`config.mk`:
```
export PLATFORM = ihp-sg13g2
export DESIGN_NAME = muxer_unitary_arb
export DESIGN_NICKNAME = d
export VERILOG_FILES = /design/src/rtl/muxer_unitary_arb.sv
export SDC_FILE = /design/constraint.sdc
export NUM_CORES = 1
export LEC_CHECK = 0
export ABC_CLOCK_PERIOD_IN_PS = 800
export BUFFER_PORTS_ARGS = -buffer_cell sg13g2_buf_4
export CORE_AREA = 22 22 85 88
export DETAILED_ROUTE_END_ITERATION = 6
export DIE_AREA = 0 0 107 110
export GPL_TIMING_DRIVEN = 0
export PLACE_DENSITY = 0.71
export SLEW_MARGIN = 25
export SYNTH_ARGS = -nofsm -noshare
export SYNTH_HDL_FRONTEND = slang
export SYNTH_SLANG_ARGS = --single-unit
```
`constraint.sdc`:
```
create_clock -name clk -period 0.8 [get_ports clk]
set_input_delay 0.16 -clock clk [delete_from_list [all_inputs] [get_ports clk]]
set_output_delay 0.16 -clock clk [all_outputs]
set_load 0.005 [all_outputs]
```
`src/rtl/muxer_unitary_arb.sv`:
```
// -----------------------------------------------------------------------------
// muxer_unitary_arb
//
// Registered N-source bus merger for the shared readback bus. It works in one
// of two compile-time modes:
//   MODE 0 : wired-AND of every enabled source. A disabled source reads as
//            all-ones.
//   MODE 1 : round-robin single owner. The scan starts at an internal pointer
//            and wraps from NUM-1 back to 0.
// Every output is registered, so there is exactly one clock of latency and no
// combinational path from input to output.
//
// Optional feature: define MUXER_CONFLICT_CNT_EN to add a saturating
// multi-driver counter (conflict_cnt) and its synchronous clear (clr_cnt).
// When the macro is not defined, clr_cnt is ignored and conflict_cnt is absent.
//
// Parameters:
//   WIDTH  data width per source
//   NUM    number of sources (>= 2)
//   MODE   0 = wired-AND, 1 = round-robin grant
//   IDX_W  owner index width
//   CNT_W  conflict counter width
//
// Ports:
//   clk          in   clock, rising edge
//   n_rst        in   asynchronous active-low reset
//   data_in_bus  in   NUM*WIDTH, source i at [i*WIDTH +: WIDTH]
//   ena_in_bus   in   NUM per-source drive enables
//   clr_cnt      in   synchronous clear of conflict_cnt
//   data_out     out  merged data (all-ones when idle)
//   valid_out    out  any enable was high in the sampled cycle
//   owner_out    out  granted index (MODE 1) or lowest enabled index (MODE 0);
//                     holds its value when nothing is enabled
//   conflict     out  more than one enable was high in the sampled cycle
//   conflict_cnt out  saturating conflict count (MUXER_CONFLICT_CNT_EN only)
// -----------------------------------------------------------------------------
module muxer_unitary_arb #(
  parameter int WIDTH = 8,
  parameter int NUM   = 4,
  parameter int MODE  = 0,
  parameter int IDX_W = $clog2(NUM),
  parameter int CNT_W = 8
) (
  input  logic                 clk,
  input  logic                 n_rst,
  input  logic [NUM*WIDTH-1:0] data_in_bus,
  input  logic [NUM-1:0]       ena_in_bus,
  input  logic                 clr_cnt,
  output logic [WIDTH-1:0]     data_out,
  output logic                 valid_out,
  output logic [IDX_W-1:0]     owner_out,
  output logic                 conflict
`ifdef MUXER_CONFLICT_CNT_EN
  ,
  output logic [CNT_W-1:0]     conflict_cnt
`endif
);

  localparam bit RR = (MODE != 0);

  logic [WIDTH-1:0] r_data;
  logic             r_valid;
  logic [IDX_W-1:0] r_owner;
  logic             r_conflict;
  logic [IDX_W-1:0] r_ptr;

  logic [WIDTH-1:0] w_and;
  logic [IDX_W-1:0] w_low;
  logic [IDX_W-1:0] w_grant;
  logic             w_found;
  logic [WIDTH-1:0] w_gdata;
  logic [IDX_W-1:0] w_ptr_nxt;
  logic             w_any;
  logic             w_multi;

  assign w_any   = |ena_in_bus;
  // Clearing the lowest set bit leaves something only if two or more bits were set.
  assign w_multi = |(ena_in_bus & (ena_in_bus - NUM'(1)));

  always_comb begin
    w_and   = '1;
    w_low   = '0;
    w_grant = r_ptr;
    w_found = 1'b0;
    w_gdata = '1;

    for (int i = 0; i < NUM; i++) begin
      w_and = w_and & (data_in_bus[i*WIDTH +: WIDTH] | ~{WIDTH{ena_in_bus[i]}});
    end

    for (int i = NUM - 1; i >= 0; i--) begin
      if (ena_in_bus[i]) w_low = IDX_W'(i);
    end

    // Rotating scan from r_ptr. One extra bit holds ptr+k before the wrap, so
    // a NUM that is not a power of two still wraps at NUM-1.
    for (int k = 0; k < NUM; k++) begin
      logic [IDX_W:0] sum;
      sum = {1'b0, r_ptr} + (IDX_W+1)'(k);
      if (sum >= (IDX_W+1)'(NUM)) sum = sum - (IDX_W+1)'(NUM);
      if (!w_found && ena_in_bus[sum[IDX_W-1:0]]) begin
        w_grant = sum[IDX_W-1:0];
        w_found = 1'b1;
      end
    end

    for (int j = 0; j < NUM; j++) begin
      if (IDX_W'(j) == w_grant) w_gdata = data_in_bus[j*WIDTH +: WIDTH];
    end
  end

  assign w_ptr_nxt = (w_grant == IDX_W'(NUM - 1)) ? '0 : w_grant + IDX_W'(1);

  always_ff @(posedge clk or negedge n_rst) begin
    if (!n_rst) begin
      r_data     <= '1;
      r_valid    <= 1'b0;
      r_owner    <= '0;
      r_conflict <= 1'b0;
      r_ptr      <= '0;
    end else begin
      r_data     <= RR ? (w_found ? w_gdata : '1) : w_and;
      r_valid    <= w_any;
      r_conflict <= w_multi;
      if (w_any) r_owner <= RR ? w_grant : w_low;
      if (RR && w_found) r_ptr <= w_ptr_nxt;
    end
  end

  assign data_out  = r_data;
  assign valid_out = r_valid;
  assign owner_out = r_owner;
  assign conflict  = r_conflict;

`ifdef MUXER_CONFLICT_CNT_EN
  logic [CNT_W-1:0] r_cnt;

  // A clear wins over an increment on the same edge. The count stops at all-ones.
  always_ff @(posedge clk or negedge n_rst) begin
    if (!n_rst) begin
      r_cnt <= '0;
    end else if (clr_cnt) begin
      r_cnt <= '0;
    end else if (w_multi && (r_cnt != '1)) begin
      r_cnt <= r_cnt + CNT_W'(1);
    end
  end

  assign conflict_cnt = r_cnt;
`else
  // Without the counter, clr_cnt and CNT_W have no function.
  logic [CNT_W:0] w_unused;
  assign w_unused = {clr_cnt, {CNT_W{1'b0}}};
`endif

endmodule

```
==> run_results.csv, run 1 <==
group,metric,value,unit
clock_network,root_buffer,"buf_2",
routing,wl_metal3,1570,um
clock_network,cts_tree,"done",
logic_synthesis,ys_seq_area_frac,0.487,
clock_network,cts_buffers,3,
logic_synthesis,synth_warnings,1,
worst_setup_path,cp.arrival,490,ps
clock_network,cts_max_level,1,
die,start_util,0.299,
run_status,outcome,"finished clean",
job,max_cap_viol_count,0,
worst_setup_path,startpoint_type,"flip-flop",
cells_and_area,antenna_cells,0,
logic_synthesis,synth_top_cell_by_area,"dfrbpq_1",
routing,ant_nets,0,
routing,vias,669,
place,gp_congestion,0.522,
logic_synthesis,ys_types,12,
clock_network,postCtsSetupBuffers,0,
routing,routed_wl,3690,um
global_route,antenna_found_initial,0,
place,place_area,1950,um2
logic_synthesis,synth.top_cell.area_share,0.487,
hold_path,hp-class,"in2reg",
timing,fin_crit_sh,0.814,
place,port_buffers,48,
cells_and_area,nFillCells,240,
place,dpl.hpwl,3240,um
clock_network,ctsHoldBuffers,0,
pwr,p_leak,0.147,uW
global_route,grt_max_degree,9,
logic_synthesis,synth_common_cells,"32 x nand2b_1, 12 x dfrbpq_1, 9 x inv_1",
timing,rsz0062_at_grt,"no",
worst_setup_path,slowest_stage,"dfrbpq_1",
logic_synthesis,netlist_instances,75,
logic_synthesis,synth_area_per_cell,16.1,um2
pwr,vdd_drop_max,2570,uV
logic_synthesis,synth-seq-cells,12,
global_route,grt_pass1_vias,705,
logic_synthesis,synth_area_leaders,"dfrbpq_1 49%, nand2b_1 24%, buf_8 7.8%",
timing,hold_violations,0,
routing,wl_per_cell,27.9,um
timing,worst_slew_pin_slew,232,ps
worst_setup_path,required,640,ps
die,fp.dieH,110,um
logic_synthesis,syn_area,1210,um2
die,row_count,17,
cells_and_area,syn_to_final_growth,63.6,%
worst_setup_path,worstPathMaxFanout,1,
pwr,p_total,1310,uW
routing,wl_metal4,45,um
die,io_pins,51,
pwr,power_density,666,nW/um2
worst_setup_path,path_class,"reg2out",
timing,setup_violations,0,
routing,drtIter0Drc,46,
logic_synthesis,post-synth-top-count-cell,"nand2b_1",
timing,relSlewSlack,0.907,
global_route,grtUsageTotal,0.0454,
timing,skew,0,ps
logic_synthesis,ys_dominant_reg_cell,"dfrbpq_1",
worst_setup_path,path_cells,"inv_1 > buf_4",
cells_and_area,fin_area,1970,um2
cells_and_area,layout-drive-gt1-share,0.432,
global_route,grt_overflow,0,
clock_network,clock_path_buffers,2,
logic_synthesis,synth_nets,114,
cells_and_area,fin_nets,173,
die,core_area,4040,um2
clock_network,clk_pin_slew,70,ps
global_route,grt_pass1_wl,5410,um
die,die_area,11800,um2
timing,drv_slew,0,
timing,finalCriticalPeriod,651,ps
routing,vias_per_cell,5.07,
die,taps,0,
routing,firstDrtPassIters,4,
clock_network,cts_resized,0,
worst_setup_path,endpoint_kind,"primary output",
routing,drt-metal2-wl,2070,um
timing,fin_hold_ws,194,ps
timing,fmax,1.54,GHz
worst_setup_path,max_stage_delay,190,ps
clock_network,clock-sinks,12,
die,fp.dieW,107,um
timing,drv_fanout,0,
clock_network,insertion_delay,170,ps
routing,drc_errors,0,
## flip-flops by register name, indices dropped and copies added (netlist names)
register / cells
data_out: 8
owner_out: 2
valid_out: 1
conflict: 1
## power by group
| part | switching, uW | internal (uW) |
|---|---|---|
| Sequential | 8.31 | 822 |
| Clock | 125 | 75.3 |
| Combinational | 90.5 | 192 |
## stage by stage
| step | cells | util | worst slack [ps] | TNS, ps |
|---|---|---|---|---|
| after CTS | 132 | 0.489 | 142 | 0 |
| after detailed placement | 129 | 0.482 | -5.68 | -6.86 |
| final | 132 | 0.489 | 149 | 0 |
| after floorplan | 75 | - | 310 | 0 |
| after global routing | 132 | 0.489 | 98.8 | 0 |
| after global placement | 123 | 0.471 | 195 | 0 |
## layer usage
layer | track usage | vias to the layer above | part of all wire
Metal1 | - | 364 | -
Metal2 | 0.123 | 291 | 0.56
Metal3 | 0.0646 | 14 | 0.43
Metal4 | 0 | 0 | 0.012
Metal5 | 0 | - | 0
## layout by cell type, fill, tap and decap left out
master	n
inv_1	9
buf_8	4
dfrbpq_1	12
inv_2	1
nor3_1	2
buf_4	48
nand4_1	8
buf_2	3
buf_1	6
nand2b_1	32
nor3_2	1
o21ai_1	2
a21oi_1	2
a21o_1	1
nand2_1	1
## path summary, 6_finish.rpt
path / start / slack, ps / cells past startpoint / endpoint
max: data_out[3]$_DFF_PN1_ / 150 / 2 / data_out[3]
min: ena_in_bus[1] / 190 / 3 / valid_out$_DFF_PN0_
max reg2reg: owner_out[0]$_DFFE_PN0P_ / 300 / 2 / owner_out[0]$_DFFE_PN0P_
min reg2reg: owner_out[1]$_DFFE_PN0P_ / 360 / 2 / owner_out[1]$_DFFE_PN0P_
max in group asynchronous: n_rst / 350 / 2 / data_out[4]$_DFF_PN1_
min in group asynchronous: n_rst / 320 / 2 / data_out[5]$_DFF_PN1_
## kinds of logic (layout without fill, tap and decap cells)
group	after synthesis	count (layout)	synth area share
AND/OR/NAND/NOR	44	44	0.347
flip-flops	12	12	0.487
AO/OA/AOI/OAI	5	5	0.0406
buffers and inverters	14	71	0.125
## critical path: cells and delay by family (launching register included)
family / cells / cell delay [ps]
buffers and inverters: 2 / 130
flip-flops: 1 / 190
## final cells by class
type | instances | area (um2) | area share
plain buffers | 4 | 94.3 | 0.0478
clock buffers | 3 | 27.2 | 0.0138
inverters | 10 | 56.2 | 0.0285
multi-input cells | 49 | 468 | 0.237
flip-flops and latches | 12 | 588 | 0.298
repair buffers | 54 | 740 | 0.375
Power figures use the tool's default switching activity.
==> run 2, diff against run 1 <==
--- a/config.mk
+++ b/config.mk
@@ -5,6 +5,7 @@
 export SDC_FILE = /design/constraint.sdc
 export NUM_CORES = 1
 export LEC_CHECK = 0
+export ABC_AREA = 1
 export ABC_CLOCK_PERIOD_IN_PS = 800
 export BUFFER_PORTS_ARGS = -buffer_cell sg13g2_buf_4
 export CORE_AREA = 22 22 85 88
==> run 2 against run 1 <==
Final area decreased by 0.74%. Area after synthesis increased by 0.60%. Cell count increased by 14%. First-iteration DRC count fell by 30%. Via count is 1.5% higher. Largest cell class unchanged. Sequential cell count did not move. Highest routed layer unchanged. Fmax is 4.4% higher.
==> run_results.csv, run 2 <==
group,metric,value,unit
routing,ant_nets,0,
global_route,grtUsageTotal,0.0407,
cells_and_area,layout_commonest_cell,"buf_4",
cells_and_area,multi_input_area,435,um2
clock_network,postCtsSetupBuffers,0,
job,max_cap_viol_count,0,
worst_setup_path,max_stage_delay,210,ps
cells_and_area,final_cell_count_no_fill,150,
worst_setup_path,path_class,"reg2out",
place,gp_congestion,0.495,
clock_network,insertion_delay,160,ps
timing,relSlewSlack,0.919,
timing,finalCriticalPeriod,624,ps
clock_network,clock-sinks,12,
die,io_pins,51,
logic_synthesis,synth_common_cells,"26 x inv_1, 16 x a21oi_1, 16 x nand2_1, 16 x nor2_1, 12 x dfrbpq_1",
timing,worst_slew_pin_slew,204,ps
timing,rsz0062_at_grt,"no",
routing,vias,679,
logic_synthesis,ys_types,13,
cells_and_area,antenna_cells,0,
die,core_area,4040,um2
hold_path,hp-class,"in2reg",
worst_setup_path,required,640,ps
timing,skew,0,ps
logic_synthesis,ys_seq_area_frac,0.484,
logic_synthesis,synth_area_leaders,"dfrbpq_1 48%, a21oi_1 12%, inv_1 12%",
routing,drc_errors,0,
global_route,antenna_found_initial,0,
routing,vias_per_cell,4.53,
global_route,grt_pass1_vias,726,
cells_and_area,largest_reg_flops,8,
logic_synthesis,synth_nets,135,
worst_setup_path,path_delay_family,"flip-flops",
timing,fin_crit_sh,0.780,
logic_synthesis,ys_dominant_reg_cell,"dfrbpq_1",
worst_setup_path,worstPathMaxFanout,2,
die,fp.dieW,107,um
die,taps,0,
routing,wl_per_cell,21.8,um
die,start_util,0.300,
worst_setup_path,endpoint_kind,"primary output",
timing,fmax,1.60,GHz
clock_network,ctsHoldBuffers,0,
cells_and_area,layout_common_cells,"48 x buf_4, 26 x inv_1, 16 x nor2_1, 16 x a21oi_1, 16 x nand2_1",
die,fp.dieH,110,um
logic_synthesis,post-synth-top-count-cell,"inv_1",
global_route,grt_overflow,0,
die,die_area,11800,um2
global_route,grt_pass1_wl,5090,um
cells_and_area,fin_nets,191,
place,port_buffers,48,
logic_synthesis,synth_warnings,1,
logic_synthesis,synth.top_cell.area_share,0.484,
die,row_count,17,
clock_network,cts_tree,"done",
cells_and_area,nFillCells,255,
routing,routed_wl,3270,um
timing,drv_fanout,0,
cells_and_area,syn_to_final_growth,61.4,%
cells_and_area,utilization,0.485,
logic_synthesis,synth-seq-cells,12,
clock_network,cts_buffers,3,
pwr,p_leak,0.143,uW
clock_network,clock_path_buffers,2,
worst_setup_path,cp.arrival,460,ps
worst_setup_path,path_cells,"buf_4",
worst_setup_path,startpoint_type,"flip-flop",
timing,tns,0,ps
clock_network,cts_max_level,1,
worst_setup_path,crit_buf_inv,1,
pwr,p_total,1270,uW
worst_setup_path,slowest_stage,"dfrbpq_1",
place,placed_cells,147,
timing,drv_slew,0,
routing,firstDrtPassIters,4,
clock_network,root_buffer,"buf_2",
timing,setup_violations,0,
clock_network,clk_pin_slew,60,ps
cells_and_area,register_area,588,um2
logic_synthesis,synth_area_per_cell,12.6,um2
routing,drtIter0Drc,32,
logic_synthesis,syn_area,1210,um2
logic_synthesis,synth_top_cell_by_area,"dfrbpq_1",
run_status,outcome,"finished clean",
global_route,grt_max_degree,9,
logic_synthesis,netlist_instances,96,
clock_network,cts_resized,0,
place,dpl.hpwl,3000,um
timing,hold_violations,0,
pwr,vdd_drop_max,1650,uV
pwr,power_density,647,nW/um2
cells_and_area,layout-drive-gt1-share,0.380,
[run 2: layout make-up]
cell class	count	share of cell area
clock buffers	3	0.0139
repair buffers	51	0.367
plain buffers	1	0.0120
inverters	29	0.0852
flip-flops and latches	12	0.300
multi-input cells	54	0.222
[run 2: path summary, 6_finish.rpt]
check                                                end  cells after the start  slack [ps]                     start
worst max-delay path                        owner_out[0]                      1         180  owner_out[0]$_DFFE_PN0P_
worst min-delay path               data_out[2]$_DFF_PN1_                      4         210           data_in_bus[18]
max in group asynchronous          data_out[1]$_DFF_PN1_                      2         380                     n_rst
worst max register to register  owner_out[0]$_DFFE_PN0P_                      2         350  owner_out[0]$_DFFE_PN0P_
min in group asynchronous       owner_out[1]$_DFFE_PN0P_                      2         320                     n_rst
worst min register to register  owner_out[0]$_DFFE_PN0P_                      2         320  owner_out[0]$_DFFE_PN0P_
[run 2: report_power, final]
group / internal (uW) / switching, uW
clock network: 74.7 / 106
registers: 824 / 8.14
logic: 160 / 94.5
total: 1060 / 208
[run 2: kinds of logic after synthesis]
logic type / Yosys count / synth area share
and+or+nand+nor: 37 / 0.232
buffers and inverters: 30 / 0.157
AOI/OAI and AO/OA: 17 / 0.127
DFF: 12 / 0.484
[run 2: stage by stage]
stage	hold slack, ps	worst slack (ps)	instance area, um2
detailed placement	302	73.0	1930
global route	215	117	1960
CTS	203	163	1960
finish	207	176	1960
floorplan	257	280	1210
global placement	303	162	1910
[run 2: metal layers]
metal	global-route usage	wire length, um	part of all wire
Metal3	0.0490	1140	0.35
Metal2	0.122	2110	0.65
Metal5	0	0	0
Metal4	0	14	0.0043
